`src/rtl/bram_fifo_pkg.sv`:
```
// Shared constants and width helpers for the BRAM-backed streaming FIFO.
// Widths are derived from the BRAM address width of the instantiating block.
package bram_fifo_pkg;

    localparam int OUT_BUF_DEPTH = 2;
    localparam int OCC_W         = 2;
    localparam int DEF_ADDR_W    = 4;

    function automatic int fifo_depth(input int aw);
        return 2 ** aw;
    endfunction

    function automatic int mem_cnt_w(input int aw);
        return aw + 1;
    endfunction

    function automatic int count_w(input int aw);
        return aw + 2;
    endfunction

    localparam int DEF_DEPTH = fifo_depth(DEF_ADDR_W);

endpackage

```
`src/rtl/bram_fifo_outbuf.sv`:
```
// Two-entry output/skid buffer absorbing the BRAM's registered read latency.
// Tracks the in-flight read so the issue logic can see total occupancy.
module bram_fifo_outbuf
    import bram_fifo_pkg::*;
#(
    parameter int DATA_WIDTH = 8
) (
    input  logic                  i_Clk,
    input  logic                  i_Rst_L,
    input  logic                  i_Issue,
    input  logic [DATA_WIDTH-1:0] i_Bram_Rd_Data,
    input  logic                  i_Rd_Ready,
    output logic                  o_Rd_Valid,
    output logic [DATA_WIDTH-1:0] o_Rd_Data,
    output logic                  o_Pop,
    output logic [OCC_W-1:0]      o_Occ
);

    logic                  inflight_q;
    logic                  out_v_q;
    logic                  out_v_d;
    logic                  skid_v_q;
    logic                  skid_v_d;
    logic [DATA_WIDTH-1:0] out_q;
    logic [DATA_WIDTH-1:0] out_d;
    logic [DATA_WIDTH-1:0] skid_q;
    logic [DATA_WIDTH-1:0] skid_d;
    logic                  pop;

    assign pop = out_v_q & i_Rd_Ready;

    // Returning word goes to the head slot whenever that slot frees up this edge
    always_comb begin
        out_v_d  = out_v_q;
        skid_v_d = skid_v_q;
        out_d    = out_q;
        skid_d   = skid_q;
        if (inflight_q) begin
            if (!out_v_q || (pop && !skid_v_q)) begin
                out_d   = i_Bram_Rd_Data;
                out_v_d = 1'b1;
            end else if (pop) begin
                out_d    = skid_q;
                skid_d   = i_Bram_Rd_Data;
                skid_v_d = 1'b1;
            end else begin
                skid_d   = i_Bram_Rd_Data;
                skid_v_d = 1'b1;
            end
        end else if (pop) begin
            if (skid_v_q) begin
                out_d    = skid_q;
                skid_v_d = 1'b0;
            end else begin
                out_v_d = 1'b0;
            end
        end
    end

    always_ff @(posedge i_Clk or negedge i_Rst_L) begin
        if (!i_Rst_L) begin
            inflight_q <= 1'b0;
            out_v_q    <= 1'b0;
            skid_v_q   <= 1'b0;
            out_q      <= '0;
            skid_q     <= '0;
        end else begin
            inflight_q <= i_Issue;
            out_v_q    <= out_v_d;
            skid_v_q   <= skid_v_d;
            out_q      <= out_d;
            skid_q     <= skid_d;
        end
    end

    assign o_Rd_Valid = out_v_q;
    assign o_Rd_Data  = out_q;
    assign o_Pop      = pop;
    assign o_Occ      = OCC_W'({1'b0, out_v_q})
                      + OCC_W'({1'b0, skid_v_q})
                      + OCC_W'({1'b0, inflight_q});

endmodule

```
`src/rtl/bram_fifo_ctrl.sv`:
```
// Pointer/flow-control stage turning a simple dual-port BRAM into a FIFO.
// Optional BRAM_FIFO_AFULL_EN adds a registered o_Almost_Full output.
module bram_fifo_ctrl
    import bram_fifo_pkg::*;
#(
    parameter int DATA_WIDTH  = 8,
    parameter int ADDR_WIDTH  = 4,
    parameter int AFULL_LEVEL = 12
) (
    input  logic                  i_Clk,
    input  logic                  i_Rst_L,
    input  logic                  i_Wr_Valid,
    output logic                  o_Wr_Ready,
    input  logic [DATA_WIDTH-1:0] i_Wr_Data,
    output logic                  o_Rd_Valid,
    input  logic                  i_Rd_Ready,
    output logic [DATA_WIDTH-1:0] o_Rd_Data,
    output logic                  o_Bram_Wr_En,
    output logic [ADDR_WIDTH-1:0] o_Bram_W_Addr,
    output logic [DATA_WIDTH-1:0] o_Bram_Wr_Data,
    output logic                  o_Bram_Rd_En,
    output logic [ADDR_WIDTH-1:0] o_Bram_R_Addr,
    input  logic [DATA_WIDTH-1:0] i_Bram_Rd_Data,
    output logic [ADDR_WIDTH+1:0] o_Count,
    output logic                  o_Full,
    output logic                  o_Empty
`ifdef BRAM_FIFO_AFULL_EN
    ,
    output logic                  o_Almost_Full
`endif
);

    localparam int DEPTH = fifo_depth(ADDR_WIDTH);
    localparam int MW    = mem_cnt_w(ADDR_WIDTH);
    localparam int CW    = count_w(ADDR_WIDTH);

    logic [ADDR_WIDTH-1:0] wr_ptr_q;
    logic [ADDR_WIDTH-1:0] wr_ptr_d;
    logic [ADDR_WIDTH-1:0] rd_ptr_q;
    logic [ADDR_WIDTH-1:0] rd_ptr_d;
    logic [MW-1:0]         mem_cnt_q;
    logic [MW-1:0]         mem_cnt_d;
    logic [CW-1:0]         count_q;
    logic [CW-1:0]         count_d;
    logic                  full_q;
    logic                  full_d;
    logic                  wr_acc;
    logic                  rd_iss;
    logic                  pop;
    logic [OCC_W-1:0]      occ;
    logic [OCC_W:0]        occ_net;

    assign o_Wr_Ready = i_Rst_L & ~full_q;
    assign wr_acc     = i_Wr_Valid & o_Wr_Ready;

    // Issue only while the buffer plus in-flight read leaves a free slot
    assign occ_net = {1'b0, occ} - {{OCC_W{1'b0}}, pop};
    assign rd_iss  = i_Rst_L
                   & (mem_cnt_q != '0)
                   & (occ_net < (OCC_W+1)'(OUT_BUF_DEPTH));

    always_comb begin
        wr_ptr_d  = wr_ptr_q;
        rd_ptr_d  = rd_ptr_q;
        mem_cnt_d = mem_cnt_q;
        count_d   = count_q;
        if (wr_acc) begin
            wr_ptr_d = wr_ptr_q + ADDR_WIDTH'(1);
        end
        if (rd_iss) begin
            rd_ptr_d = rd_ptr_q + ADDR_WIDTH'(1);
        end
        unique case (1'b1)
            (wr_acc & ~rd_iss): mem_cnt_d = mem_cnt_q + MW'(1);
            (~wr_acc & rd_iss): mem_cnt_d = mem_cnt_q - MW'(1);
            default:            mem_cnt_d = mem_cnt_q;
        endcase
        unique case (1'b1)
            (wr_acc & ~pop): count_d = count_q + CW'(1);
            (~wr_acc & pop): count_d = count_q - CW'(1);
            default:         count_d = count_q;
        endcase
        full_d = (mem_cnt_d == MW'(DEPTH));
    end

    always_ff @(posedge i_Clk or negedge i_Rst_L) begin
        if (!i_Rst_L) begin
            wr_ptr_q  <= '0;
            rd_ptr_q  <= '0;
            mem_cnt_q <= '0;
            count_q   <= '0;
            full_q    <= 1'b0;
        end else begin
            wr_ptr_q  <= wr_ptr_d;
            rd_ptr_q  <= rd_ptr_d;
            mem_cnt_q <= mem_cnt_d;
            count_q   <= count_d;
            full_q    <= full_d;
        end
    end

`ifdef BRAM_FIFO_AFULL_EN
    logic afull_q;

    always_ff @(posedge i_Clk or negedge i_Rst_L) begin
        if (!i_Rst_L) begin
            afull_q <= 1'b0;
        end else begin
            afull_q <= (mem_cnt_d >= MW'(AFULL_LEVEL));
        end
    end

    assign o_Almost_Full = afull_q;
`else
`endif

    bram_fifo_outbuf #(
        .DATA_WIDTH (DATA_WIDTH)
    ) u_outbuf (
        .i_Clk          (i_Clk),
        .i_Rst_L        (i_Rst_L),
        .i_Issue        (rd_iss),
        .i_Bram_Rd_Data (i_Bram_Rd_Data),
        .i_Rd_Ready     (i_Rd_Ready),
        .o_Rd_Valid     (o_Rd_Valid),
        .o_Rd_Data      (o_Rd_Data),
        .o_Pop          (pop),
        .o_Occ          (occ)
    );

    assign o_Bram_Wr_En   = wr_acc;
    assign o_Bram_W_Addr  = wr_ptr_q;
    assign o_Bram_Wr_Data = i_Wr_Data;
    assign o_Bram_Rd_En   = rd_iss;
    assign o_Bram_R_Addr  = rd_ptr_q;
    assign o_Count        = count_q;
    assign o_Full         = full_q;
    assign o_Empty        = (count_q == '0);

endmodule
```
`config.mk`:
```
export PLATFORM = ihp-sg13g2
export DESIGN_NAME = bram_fifo_ctrl
export DESIGN_NICKNAME = d
export VERILOG_FILES = /design/src/rtl/bram_fifo_pkg.sv /design/src/rtl/bram_fifo_outbuf.sv /design/src/rtl/bram_fifo_ctrl.sv
export SDC_FILE = /design/constraint.sdc
export NUM_CORES = 1
export LEC_CHECK = 0
export BUFFER_PORTS_ARGS = -buffer_cell sg13g2_buf_1
export CAP_MARGIN = 20
export CORE_ASPECT_RATIO = 1.1
export CORE_UTILIZATION = 55
export DETAILED_ROUTE_END_ITERATION = 16
export PLACE_DENSITY = 0.91
export SYNTH_ARGS = -nofsm -noshare
export SYNTH_HDL_FRONTEND = slang
export SYNTH_SLANG_ARGS = --single-unit
```
`constraint.sdc`:
```
create_clock -name i_Clk -period 3.1 [get_ports i_Clk]
set_input_delay 0.465 -clock i_Clk [delete_from_list [all_inputs] [get_ports i_Clk]]
set_output_delay 0.465 -clock i_Clk [all_outputs]
set_load 0.005 [all_outputs]
```
### Word level (Yosys, flattened, before mapping)

Cells that the tools add are included.

* output and inout bits: 36
* register bits: 39
* logic and storage cells: 66
* bits of input ports: 20

* bitwise gates (word level): 14
* eq/ne operators: 4
* reductions and logical operators: 14
* $add $sub $neg: 9
* magnitude comparators: 1
* muxes and demuxes: 14

Operator list (number)
* 8-bit 2-to-1 mux: 5
* 6-bit one-hot mux with 2 select lines: 1
* 5-bit one-hot mux with 2 select lines: 1
* 1-bit bitwise AND: 9
* 4-bit by 1-bit adder with 4-bit output (second input constant): 2
* 2-bit nonzero test: 4
* 1-bit 2-to-1 mux: 7
* 6-bit by 1-bit adder with 6-bit output (second input constant): 1
* 6-bit zero test: 1
* 3-bit AND reduction: 2
* 6-bit by 1-bit subtractor with 6-bit output (second input constant): 1
* 5-bit by 1-bit adder with 5-bit output (second input constant): 1
* 5-bit equality test (second input constant): 1
* 1-bit inverter: 5
* 5-bit nonzero test: 1
* 5-bit by 1-bit subtractor with 5-bit output (second input constant): 1
* 2-bit != test (second input constant): 2
* 2-bit AND reduction: 2
* 3-bit by 2-bit less-than comparator with 1-bit output (second input constant): 1
* 2-bit by 1-bit subtractor with 3-bit output: 1
* 1-bit by 1-bit adder with 2-bit output: 1
* 2-bit by 1-bit adder with 2-bit output: 1
* 1-bit zero test: 2
* 2-bit by 1-bit != test with 1-bit output (second input constant): 1
* other kinds (2): 2

### Longest topological paths before layout

Gate-level depths: netlist of run 1.

* depth after elaboration: 9
* gate-level depth with buffers: 6
* mapped depth without buffers: 5

### Modules after synthesis

Synthesis of run 1 repeated with hierarchy kept, for this count alone.

* cells, all modules: 203
* area, all modules: 3692.2 µm²

Modules (own cells, without submodules)
* bram_fifo_ctrl: cells each 115, instances 1, area an instance 2024.8 µm²
* bram_fifo_outbuf: cells each 88, instances 1, area an instance 1667.4 µm²

### Least setup slack after synthesis of run 1

Ideal clock, no wire load.

* path type: in2out
* start point: input i_Rd_Ready
* end point: output o_Bram_Rd_En
* path buffers: 0
* arrival time: 0.897 ns
* cell stages on the path: 3
* setup slack: 1.738 ns
* data required time: 2.635 ns
* cells stage by stage: nand2b_1 o21ai_1 nor3_2

* cells in the longest elaborated chain, start to end: 4

Ends and longest elaborated chain
* start, declared: RTL line bram_fifo_ctrl.sv:16 `input logic i_Rd_Ready,`
* 1-bit bitwise AND: RTL line bram_fifo_outbuf.sv:30 `assign pop = out_v_q & i_Rd_Ready;`
* 2-bit by 1-bit subtractor with 3-bit output: RTL line bram_fifo_ctrl.sv:57 `assign occ_net = {1'b0, occ} - {{OCC_W{1'b0}}, pop};`
* 3-bit by 2-bit less-than comparator with 1-bit output: RTL line bram_fifo_ctrl.sv:60 `& (occ_net < (OCC_W+1)'(OUT_BUF_DEPTH));`
* 1-bit bitwise AND: RTL line bram_fifo_ctrl.sv:60
* end, declared: RTL line bram_fifo_ctrl.sv:21 `output logic o_Bram_Rd_En,`

Every way passes these cells.

### Worst setup path after layout of run 1

* start point: input i_Rst_L
* end point: output o_Bram_Rd_En

* cells in the longest elaborated chain, start to end: 2

Ends and longest elaborated chain
* start, declared: RTL line bram_fifo_ctrl.sv:11 `input logic i_Rst_L,`
* 1-bit bitwise AND: RTL line bram_fifo_ctrl.sv:59 `& (mem_cnt_q != '0)`
* 1-bit bitwise AND: RTL line bram_fifo_ctrl.sv:60

Every way passes these cells.

==> reports/metrics.yaml, run 1 <==
outcome:
  status: "completed"
min_path:
  holdCritPathClass: "reg -> reg"
  min_delay_path_depth: 1
  hold_path_end: "o_Bram_R_Addr[3]$_DFFE_PN0P_"
  min_from: "o_Bram_R_Addr[3]$_DFFE_PN0P_"
grt:
  grt_max_degree: 9
  grt_pass1_vias: 1396
  grt_util_all_layers_pct: 6.41
  grt_antenna_before_repair: 0
  grt_pass1_wl_mm: 9.09
  gr-total-overflow: 0
cts:
  cts_sinks: 39
  cts_htree_levels: 3
  cts_max_path_buffers: 2
  cts_resized: 0
  clkTransAtPathRegs_ns: 0.04
  postCtsSetupBuffers: 0
  clock_latency_ns: 0.22
  cts_tree: "done"
  cts_hold_buf: 0
  cts_made_buffers: 9
  root_buffer: "buf_4"
floorplan:
  dieArea_mm2: 0.0130
  fp.dieW_um: 110
  core_mm2: 0.00594
  ios: 56
  die-height_um: 118
  rows: 21
  initial_core_util_pct: 57.9
  taps: 0
worst_setup_path:
  cp.arrival_ns: 1.20
  cp.required_ns: 2.63
  rr_startpoint: "u_outbuf.o_Rd_Valid$_DFFE_PN0P_"
  critPathLaunchType: "primary input"
  end_kind: "primary output"
  r2r_cells: 6
  critPathKind: "in -> out"
  cp_slowest_cell: "buf_1"
  r2r_end: "mem_cnt_q[3]$_DFF_PN0_"
  slowest_delay_ns: 0.21
  crit_path_frequent_cell: "buf_1"
  reg2reg_slack_ns: 1.88
  critPathMaxFanout: 8
  path_cells: "buf_1 -> buf_1 -> inv_1 -> nor3_2 -> buf_1"
sta:
  worst_pin_slew_ns: 0.274
  finalSetupTns_ns: 0
  slew_headroom_pct: 89.1
  rsz0062_at_grt: "no"
  hold_violations: 0
  fin_crit_sh_pct: 53.7
  finalSetupViolCount: 0
  whs_ns: 0.280
  drv_slew: 0
  drv_fanout: 0
  fin_ws_ns: 1.43
  skew_ns: 0.00473
  min_period_ns: 1.67
  fmax_ghz: 0.600
final_layout:
  regArea_mm2: 0.00191
  areaGrowthSynthToFinish_pct: 10.6
  layout.nets: 237
  antenna_cells: 0
  fillers: 284
  multi_input_area_mm2: 0.00138
  layout-drive-gt1-share_pct: 6.02
route:
  drt_wl_total_mm: 5.44
  drt-metal2-wl_mm: 2.76
  ant_nets: 0
  drt_iter0_drc: 44
  drcViolationCount: 0
  num_vias: 1287
  firstDrtPassIters: 4
  metal4_length_um: 44
  viasPerCell: 5.96
  route.metal3.wl_mm: 2.64
  wl_per_cell_um: 25.2
placed_design:
  preCtsSetupSlack_ns: 1.42
  portBuffers: 39
  globalplace.congestion: 0.503
  hpwl_mm: 4.21
pwr:
  p_per_area_mw_per_mm2: 498
  peakVddDrop_mv: 2.11
  p_leak_uw: 0.155
yosys:
  syn_area_mm2: 0.00344
  synth_top_cell_by_area: "dfrbpq_1"
  ys_top_cells_by_count: "dfrbpq_1, mux2_1, xnor2_1, nor2_1, buf_1"
  ys_warn_count: 1
  netlist_top_cells_area: "dfrbpq_1, mux2_1, xnor2_1"
  ys_types: 29
  synth-seq-cells: 39
  synthCells: 171
  seq_area_frac_synth_pct: 55.5
  synth_ff_type: "dfrbpq_1"
  syn_nets: 191
  synth_top_area_share_pct: 55.5
  yosysMostFrequentCell: "dfrbpq_1"
  syn-mean-instance-area_um2: 20.1
flow_run:
  maxCapViolations: 0
## state kept, by name, summed over array words and instances (netlist names)
name	count
mem_cnt_q	5
o_Bram_R_Addr	4
o_Bram_W_Addr	4
o_Count	6
o_Full	1
u_outbuf.inflight_q	1
u_outbuf.o_Rd_Data	8
u_outbuf.o_Rd_Valid	1
u_outbuf.skid_q	8
u_outbuf.skid_v_q	1
## layout by cell type (no fill, tap or decap), types with 4 or more instances in the layout
cell type	n
a21oi_1	8
and2_1	6
buf_1	48
buf_4	9
dfrbpq_1	39
inv_1	8
mux2_1	25
nand2_1	9
nor2_1	12
o21ai_1	4
xnor2_1	17
xor2_1	4
## routing by layer
metal | share of wire (%) | vias up | GRT usage (%)
Metal5 | 0 | - | 0
Metal3 | 48 | 18 | 10.4
Metal2 | 51 | 572 | 16.0
Metal4 | 0.81 | 0 | 0
Metal1 | - | 697 | -
## worst max-delay path by stage
stage                    start      endpoint  slack [ns]  cells past startpoint
detailed placement     i_Rst_L  o_Bram_Rd_En        1.42                      5
finish                 i_Rst_L  o_Bram_Rd_En        1.43                      5
global placement       i_Rst_L  o_Bram_Rd_En        1.48                      5
CTS                    i_Rst_L  o_Bram_Rd_En        1.42                      5
global route           i_Rst_L  o_Bram_Rd_En        1.32                      5
floorplan           i_Rd_Ready  o_Bram_Rd_En        1.74                      3
## report_power, final
part           switching (uW)  internal, uW
Clock                     105           107
Sequential                136          1030
Combinational             217           301
Total                     458          1440
## per-stage QoR
step	std cells	cell area [um^2]	power (uW)	util (%)
after global routing	216	3810	2020	64.1
after detailed placement	206	3670	1700	61.8
after floorplan	171	3440	1540	-
final	216	3810	1900	64.1
after global placement	206	3670	1680	61.8
after CTS	216	3810	1920	64.1
## area by class of cell
class	instances	area share (%)
inverter	7	1.00
timing repair buffer	48	9.15
clock inverter	1	0.143
sequential	39	50.2
multi-input combinational	112	36.1
clock buffer	9	3.43
## worst max-delay path, delay by kind of cell
family	cells	cell delay, ns
AND/OR/NAND/NOR	1	0.20
buffers and inverters	4	0.54
## kinds of logic after synthesis
logic type | share of synthesized area, %
AO/OA/AOI/OAI | 4.90
XOR/XNOR | 8.86
buffers and inverters | 4.53
flip-flops | 55.5
multiplexers | 13.2
AND/OR/NAND/NOR | 13.0
Note: power is estimated with default switching activity, not from simulation.
==> run 2, diff against run 1 <==
--- a/config.mk
+++ b/config.mk
@@ -5,12 +5,13 @@
 export SDC_FILE = /design/constraint.sdc
 export NUM_CORES = 1
 export LEC_CHECK = 0
+export ABC_AREA = 1
 export BUFFER_PORTS_ARGS = -buffer_cell sg13g2_buf_1
 export CAP_MARGIN = 20
 export CORE_ASPECT_RATIO = 1.1
-export CORE_UTILIZATION = 55
+export CORE_UTILIZATION = 48
 export DETAILED_ROUTE_END_ITERATION = 16
-export PLACE_DENSITY = 0.91
+export PLACE_DENSITY = 0.84
 export SYNTH_ARGS = -nofsm -noshare
 export SYNTH_HDL_FRONTEND = slang
 export SYNTH_SLANG_ARGS = --single-unit
==> constraint.sdc (replaced) <==
create_clock -name i_Clk -period 1.4 [get_ports i_Clk]
set_input_delay 0.21 -clock i_Clk [delete_from_list [all_inputs] [get_ports i_Clk]]
set_output_delay 0.21 -clock i_Clk [all_outputs]
set_load 0.005 [all_outputs]
==> reports/metrics.yaml, run 2 <==
outcome:
  status: "completed"
cts:
  root_buffer: "buf_4"
  clock_latency_ns: 0.22  # about the same
  cts_htree_levels: 3  # unchanged
  cts_tree: "done"
  cts_sinks: 39  # unchanged
  cts_max_path_buffers: 2  # unchanged
  cts_made_buffers: 9  # unchanged
  clkTransAtPathRegs_ns: 0.04  # about the same
sta:
  finalSetupViolCount: 0  # unchanged
  fin_ws_ns: 0.0845  # -1.35 ns
  fin_crit_sh_pct: 94.0
  drv_fanout: 0  # unchanged
  hold_violations: 0  # unchanged
  fmax_ghz: 0.760
  min_period_ns: 1.32
  skew_ns: 0.00454  # -0.000191 ns
  slew_headroom_pct: 87.4  # -1.7 points
  worst_pin_slew_ns: 0.316  # +0.0420 ns
  drv_slew: 0  # unchanged
route:
  highest_layer: "Metal5"
  route.metal3.wl_mm: 2.61  # -0.80%
  wl_per_cell_um: 20.5  # -19%
  drt_wl_total_mm: 6.04  # +11%
  num_vias: 1657  # +29%
  metal4_length_um: 124  # +180%
  drcViolationCount: 0  # unchanged
  firstDrtPassIters: 4  # unchanged
  drt_iter0_drc: 65  # +48%
  viasPerCell: 5.62  # -5.7%
  drt-metal2-wl_mm: 3.28  # +19%
  ant_nets: 0  # unchanged
final_layout:
  final_common_cell: "buf_1"
  layout.nets: 316  # +33%
  final_cell_mix: "buf_1, dfrbpq_1, nand2_1"
  antenna_cells: 0  # unchanged
  areaGrowthSynthToFinish_pct: 14.7
  layout-drive-gt1-share_pct: 10.8  # +4.8 points
grt:
  grt_pass1_wl_mm: 9.50  # +4.4%
  grt_util_all_layers_pct: 5.88  # -0.53 points
  grt_antenna_before_repair: 0  # unchanged
  grt_max_degree: 9  # unchanged
  grt_pass1_vias: 1602  # +15%
  gr-total-overflow: 0  # unchanged
floorplan:
  taps: 0  # unchanged
  core_mm2: 0.00718  # +21%
  ios: 56  # unchanged
  initial_core_util_pct: 50.6  # -7.3 points
  dieArea_mm2: 0.0149  # +14%
  fp.dieW_um: 118  # +6.8%
  die-height_um: 126  # +7.0%
  rows: 23  # +9.5%
worst_setup_path:
  cp.arrival_ns: 1.42  # +0.22 ns
  critPathLaunchType: "flop"
  path_cells: "nor2_1 -> nand3_1 -> nand3_1 -> buf_2 -> buf_4 -> nand2_1 -> nand2_1 -> nand2_1 -> nand3_1 -> nand3_1 -> nor2_1 -> nand2_1 -> nor2b_2"
  cp-endpoint: "o_Full$_DFF_PN0_"
  rr_startpoint: "mem_cnt_q[3]$_DFF_PN0_"
  cp_slowest_cell: "dfrbpq_1"
  cp.required_ns: 1.51  # -1.12 ns
  critPathMaxFanout: 5  # -3
  critPathTopFamily: "simple AND/OR/NAND/NOR gates"
  cp.buffers_inverters: 2  # -2
  reg2reg_slack_ns: 0.08  # -1.80 ns
  crit_start: "mem_cnt_q[3]$_DFF_PN0_"
  end_kind: "flop"
  r2r_end: "o_Full$_DFF_PN0_"
  path_depth: 13  # +8
  slowest_delay_ns: 0.20  # about the same
  critPathKind: "reg -> reg"
  r2r_cells: 13  # +7
placed_design:
  hpwl_mm: 4.78  # +14%
  portBuffers: 39  # unchanged
  globalplace.congestion: 0.470  # -6.6%
  preCtsSetupSlack_ns: 0.0144  # -1.40 ns
yosys:
  seq_area_frac_synth_pct: 52.6  # -2.9 points
  ys_types: 24  # -17%
  ys_warn_count: 1  # unchanged
  synth_top_cell_by_area: "dfrbpq_1"
  ys_top_cells_by_count: "dfrbpq_1, nand2_1, inv_1, nor2_1, o21ai_1"
  netlist_top_cells_area: "dfrbpq_1, nand2_1, nor2_1"
  synthCells: 232  # +36%
  synth-seq-cells: 39  # unchanged
  synth_top_area_share_pct: 52.6  # -2.9 points
  synth_ff_type: "dfrbpq_1"
  syn_area_mm2: 0.00363  # +5.5%
  syn-mean-instance-area_um2: 15.7  # -22%
  syn_nets: 252  # +32%
  yosysMostFrequentCell: "dfrbpq_1"
min_path:
  holdCritPathClass: "in -> reg"
pwr:
  finalPower_uw: 4440  # +130%
  peakVddDrop_mv: 14.8  # +600%
  p_per_area_mw_per_mm2: 1070  # +110%
  p_leak_uw: 0.208  # +34%
flow_run:
  maxCapViolations: 0  # unchanged
## run 2: changes by cell type in the layout (fill, tap and decap cells not counted), sizes merged, moves of 7 or more
cell,before,now
xnor2,17,10
nand2,9,39
o21ai,4,20
inv,8,30
buf,57,73
nor2,13,33
nand3,1,12
mux2,25,8
## run 2: worst min path at each step
stage,slack [ns],to,startpoint,depth (start not counted)
6_report,0.19,u_outbuf.skid_q[1]$_DFFE_PN0P_,i_Bram_Rd_Data[1],2
5_1_grt,0.17,u_outbuf.skid_q[2]$_DFFE_PN0P_,i_Bram_Rd_Data[2],2
4_1_cts,0.18,u_outbuf.skid_q[1]$_DFFE_PN0P_,i_Bram_Rd_Data[1],2
3_5_place_dp,0.28,u_outbuf.o_Rd_Data[6]$_DFFE_PN0P_,u_outbuf.o_Rd_Data[6]$_DFFE_PN0P_,2
3_3_place_gp,0.27,o_Bram_W_Addr[3]$_DFFE_PN0P_,o_Bram_W_Addr[3]$_DFFE_PN0P_,1
2_1_floorplan,0.27,o_Bram_W_Addr[3]$_DFFE_PN0P_,o_Bram_W_Addr[3]$_DFFE_PN0P_,1
## run 2: area by class of cell
class / count / area (um^2)
clock inverters: 1 / 5.44
fillers: 398 / 3010
repair buffers: 64 / 474
inverters: 29 / 161
multi-input cells: 153 / 1480
flip-flops and latches: 39 / 1910
clock buffers: 9 / 131
## run 2: cells by family (layout without fill, tap and decap cells)
logic type                count (synthesis)  in the layout  synth area share [%]
and+or+nand+nor                         102            102                  23.4
xor gates and xnor gates                 14             14                  5.59
DFF                                      39             39                  52.6
buffers and inverters                    40            103                  6.84
AOI/OAI and AO/OA                        29             29                  7.54
muxes                                     8              8                  4.00
## run 2: what timing repair did
item	CTS	global route
gates resized for setup	0	4
hold endpoints to repair	0	0
endpoints found under the setup margin	0	3
setup buffers	0	5
hold buffers	0	0
## run 2: routing by layer
metal	vias to the layer above	track usage (%)
Metal1	888	-
Metal2	731	14.4
Metal3	34	9.38
Metal4	4	0.418
Metal5	-	0
## run 2: through the flow
| step | instance area (um^2) | hold WS, ns | utilization (%) | cells | setup TNS [ns] |
|---|---|---|---|---|---|
| 3_5_place_dp | 3980 | 0.279 | 55.4 | 280 | 0 |
| 3_3_place_gp | 3980 | 0.268 | 55.4 | 280 | 0 |
| 6_report | 4170 | 0.192 | 58.0 | 295 | 0 |
| 5_1_grt | 4170 | 0.170 | 58.0 | 295 | -0.0128 |
| 4_1_cts | 4110 | 0.178 | 57.3 | 290 | 0 |
| 2_1_floorplan | 3630 | 0.268 | - | 232 | 0 |
## run 2: power breakdown
part,internal (uW),switching (uW)
Clock,237,234
Sequential,2280,241
Combinational,671,780
## run 2: worst register-to-register path, stage by stage, from the launching register on
cell and delay (ns):
dfrbpq_1 0.20, nor2_1 0.10, nand3_1 0.11, nand3_1 0.06, buf_2 0.11, buf_4 0.10, nand2_1 0.08, nand2_1 0.05
nand2_1 0.06, nand3_1 0.05, nand3_1 0.09, nor2_1 0.07, nand2_1 0.08, nor2b_2 0.05
==> run 3, diff against run 2 <==
--- a/config.mk
+++ b/config.mk
@@ -9,9 +9,10 @@
 export BUFFER_PORTS_ARGS = -buffer_cell sg13g2_buf_1
 export CAP_MARGIN = 20
 export CORE_ASPECT_RATIO = 1.1
-export CORE_UTILIZATION = 48
+export CORE_UTILIZATION = 40
 export DETAILED_ROUTE_END_ITERATION = 16
-export PLACE_DENSITY = 0.84
+export PLACE_DENSITY = 0.7
+export SLEW_MARGIN = 20
 export SYNTH_ARGS = -nofsm -noshare
 export SYNTH_HDL_FRONTEND = slang
 export SYNTH_SLANG_ARGS = --single-unit
==> constraint.sdc (replaced) <==
create_clock -name i_Clk -period 1.38 [get_ports i_Clk]
set_input_delay 0.207 -clock i_Clk [delete_from_list [all_inputs] [get_ports i_Clk]]
set_output_delay 0.207 -clock i_Clk [all_outputs]
set_load 0.005 [all_outputs]
==> reports/metrics.yaml, run 3 (synthesized netlist as in run 2, its figures left out) <==
grt:
  grt_max_degree: 9  # unchanged
  grt_util_all_layers_pct: 5.29  # -0.59 points
  grt_pass1_vias: 1566  # -2.2%
  gr-total-overflow: 0  # unchanged
  grt_antenna_before_repair: 0  # unchanged
  grt_pass1_wl_mm: 9.68  # +1.9%
sta:
  skew_ns: 0.00451  # -0.0000385 ns
  fmax_ghz: 0.765  # +0.59%
  drv_fanout: 0  # unchanged
  slew_headroom_pct: 90.3  # +2.9 points
  fin_ws_ns: 0.0722  # -0.0123 ns
  worst_pin_slew_ns: 0.244  # -0.0724 ns
  hold_violations: 0  # unchanged
  finalSetupViolCount: 0  # unchanged
  min_period_ns: 1.31  # -0.00765 ns
  drv_slew: 0  # unchanged
  whs_ns: 0.178  # -0.0135 ns
  fin_crit_sh_pct: 94.8  # +0.81 points
route:
  drt_iter0_drc: 47  # -28%
  wl_per_cell_um: 20.8  # +1.7%
  num_vias: 1615  # -2.5%
  ant_nets: 0  # unchanged
  firstDrtPassIters: 4  # unchanged
  drcViolationCount: 0  # unchanged
  viasPerCell: 5.44  # -3.2%
  drt_wl_total_mm: 6.18  # +2.4%
pwr:
  p_per_area_mw_per_mm2: 1090  # +1.8%
  peakVddDrop_mv: 23.0  # +55%
  p_leak_uw: 0.308  # +48%
floorplan:
  rows: 26  # +13%
  core_mm2: 0.00887  # +24%
  ios: 56  # unchanged
  initial_core_util_pct: 41.0  # -9.6 points
  fp.dieW_um: 126  # +6.7%
  taps: 0  # unchanged
  die-height_um: 135  # +6.9%
  dieArea_mm2: 0.0170  # +14%
flow_run:
  maxCapViolations: 0  # unchanged
worst_setup_path:
  critPathKind: "reg -> reg"
  path_cells: "nand2_1 -> nand2_1 -> nor2_2 -> nand3_1 -> buf_4 -> nand2_1 -> a21oi_2 -> nand2_2 -> buf_1 -> nand3_1 -> nand2_2 -> nand2_2 -> nor2b_2"
  slowest_delay_ns: 0.20  # about the same
  critPathMaxFanout: 5  # unchanged
  critPathTopFamily: "simple AND/OR/NAND/NOR gates"
  cp.arrival_ns: 1.43  # about the same
  cp.required_ns: 1.50  # about the same
  critPathLaunchType: "flop"
  cp.buffers_inverters: 2  # unchanged
  end_kind: "flop"
  cp_slowest_cell: "dfrbpq_2"
final_layout:
  areaGrowthSynthToFinish_pct: 16.2
  multi_input_area_mm2: 0.00152  # +2.3%
  layout-drive-gt1-share_pct: 14.5  # +3.6 points
  antenna_cells: 0  # unchanged
  fillers: 545  # +37%
  final_common_cell: "buf_1"
  fin_area_mm2: 0.00422  # +1.3%
  regArea_mm2: 0.00192  # +0.28%
  layout.nets: 318  # +0.63%
  final_cell_mix: "buf_1, dfrbpq_1, nand2_1"
cts:
  clock_latency_ns: 0.23  # about the same
  cts_made_buffers: 9  # unchanged
  cts_max_path_buffers: 2  # unchanged
  cts_htree_levels: 3  # unchanged
  root_buffer: "buf_4"
  clkTransAtPathRegs_ns: 0.04  # about the same
  cts_tree: "done"
  cts_sinks: 39  # unchanged
placed_design:
  placed_area_mm2: 0.00396  # -0.41%
  preCtsSetupSlack_ns: -0.00700  # -0.0213 ns
  globalplace.congestion: 0.478  # +1.8%
  portBuffers: 39  # unchanged
  hpwl_mm: 4.66  # -2.4%
outcome:
  status: "completed"
min_path:
  holdCritPathClass: "in -> reg"
-- run 3: layout make-up --
type	count	area share, %
repair buffers	66	11.5
clock inverters	1	0.129
flip-flops and latches	39	45.5
clock buffers	9	3.10
inverters	29	3.87
multi-input cells	153	35.9
-- run 3: what timing repair did --
action	4_1_cts	5_1_grt
hold buffers	0	0
setup buffers	0	9
resized for setup	0	16
endpoints found under the setup margin	0	4
-- run 3: report_power, final --
group	switching (uW)	internal [uW]
registers	247	2320
logic	812	710
clock network	252	241
-- run 3: per-stage QoR --
| step | setup TNS [ns] | util, % | power (uW) | instances |
|---|---|---|---|---|
| 2_1_floorplan | 0 | - | 3530 | 232 |
| 3_3_place_gp | 0 | 44.6 | 3970 | 278 |
| 3_5_place_dp | -0.00700 | 44.6 | 4010 | 278 |
| 4_1_cts | 0 | 46.2 | 4520 | 288 |
| 5_1_grt | -0.0288 | 47.6 | 4920 | 297 |
| 6_report | 0 | 47.6 | 4580 | 297 |
-- run 3: final timing paths --
check / startpoint / endpoint / slack [ns] / cells after the start
min reg2reg: o_Bram_R_Addr[3]$_DFFE_PN0P_ / o_Bram_R_Addr[3]$_DFFE_PN0P_ / 0.28 / 1
max in group asynchronous: i_Rst_L / u_outbuf.o_Rd_Data[5]$_DFFE_PN0P_ / 0.47 / 4
max reg2reg: u_outbuf.inflight_q$_DFF_PN0_ / o_Full$_DFF_PN0_ / 0.07 / 13
min in group asynchronous: i_Rst_L / u_outbuf.o_Rd_Valid$_DFFE_PN0P_ / 0.37 / 2
max: u_outbuf.inflight_q$_DFF_PN0_ / o_Full$_DFF_PN0_ / 0.07 / 13
min: i_Bram_Rd_Data[0] / u_outbuf.skid_q[0]$_DFFE_PN0P_ / 0.18 / 2
-- run 3: worst reg2reg max path: cells and delay by family, from the launching register on --
family	cells	stage delay [ns]
simple gates	10	0.69
flops	1	0.20
buf+inv	2	0.18
compound gates	1	0.12
-- run 3: layer usage --
metal / wire length [um] / global-route usage (%) / vias up
Metal4: 91 / 0 / 0
Metal5: 0 / 0 / -
Metal1: - / - / 888
Metal3: 2690 / 8.40 / 22
Metal2: 3400 / 13.4 / 705
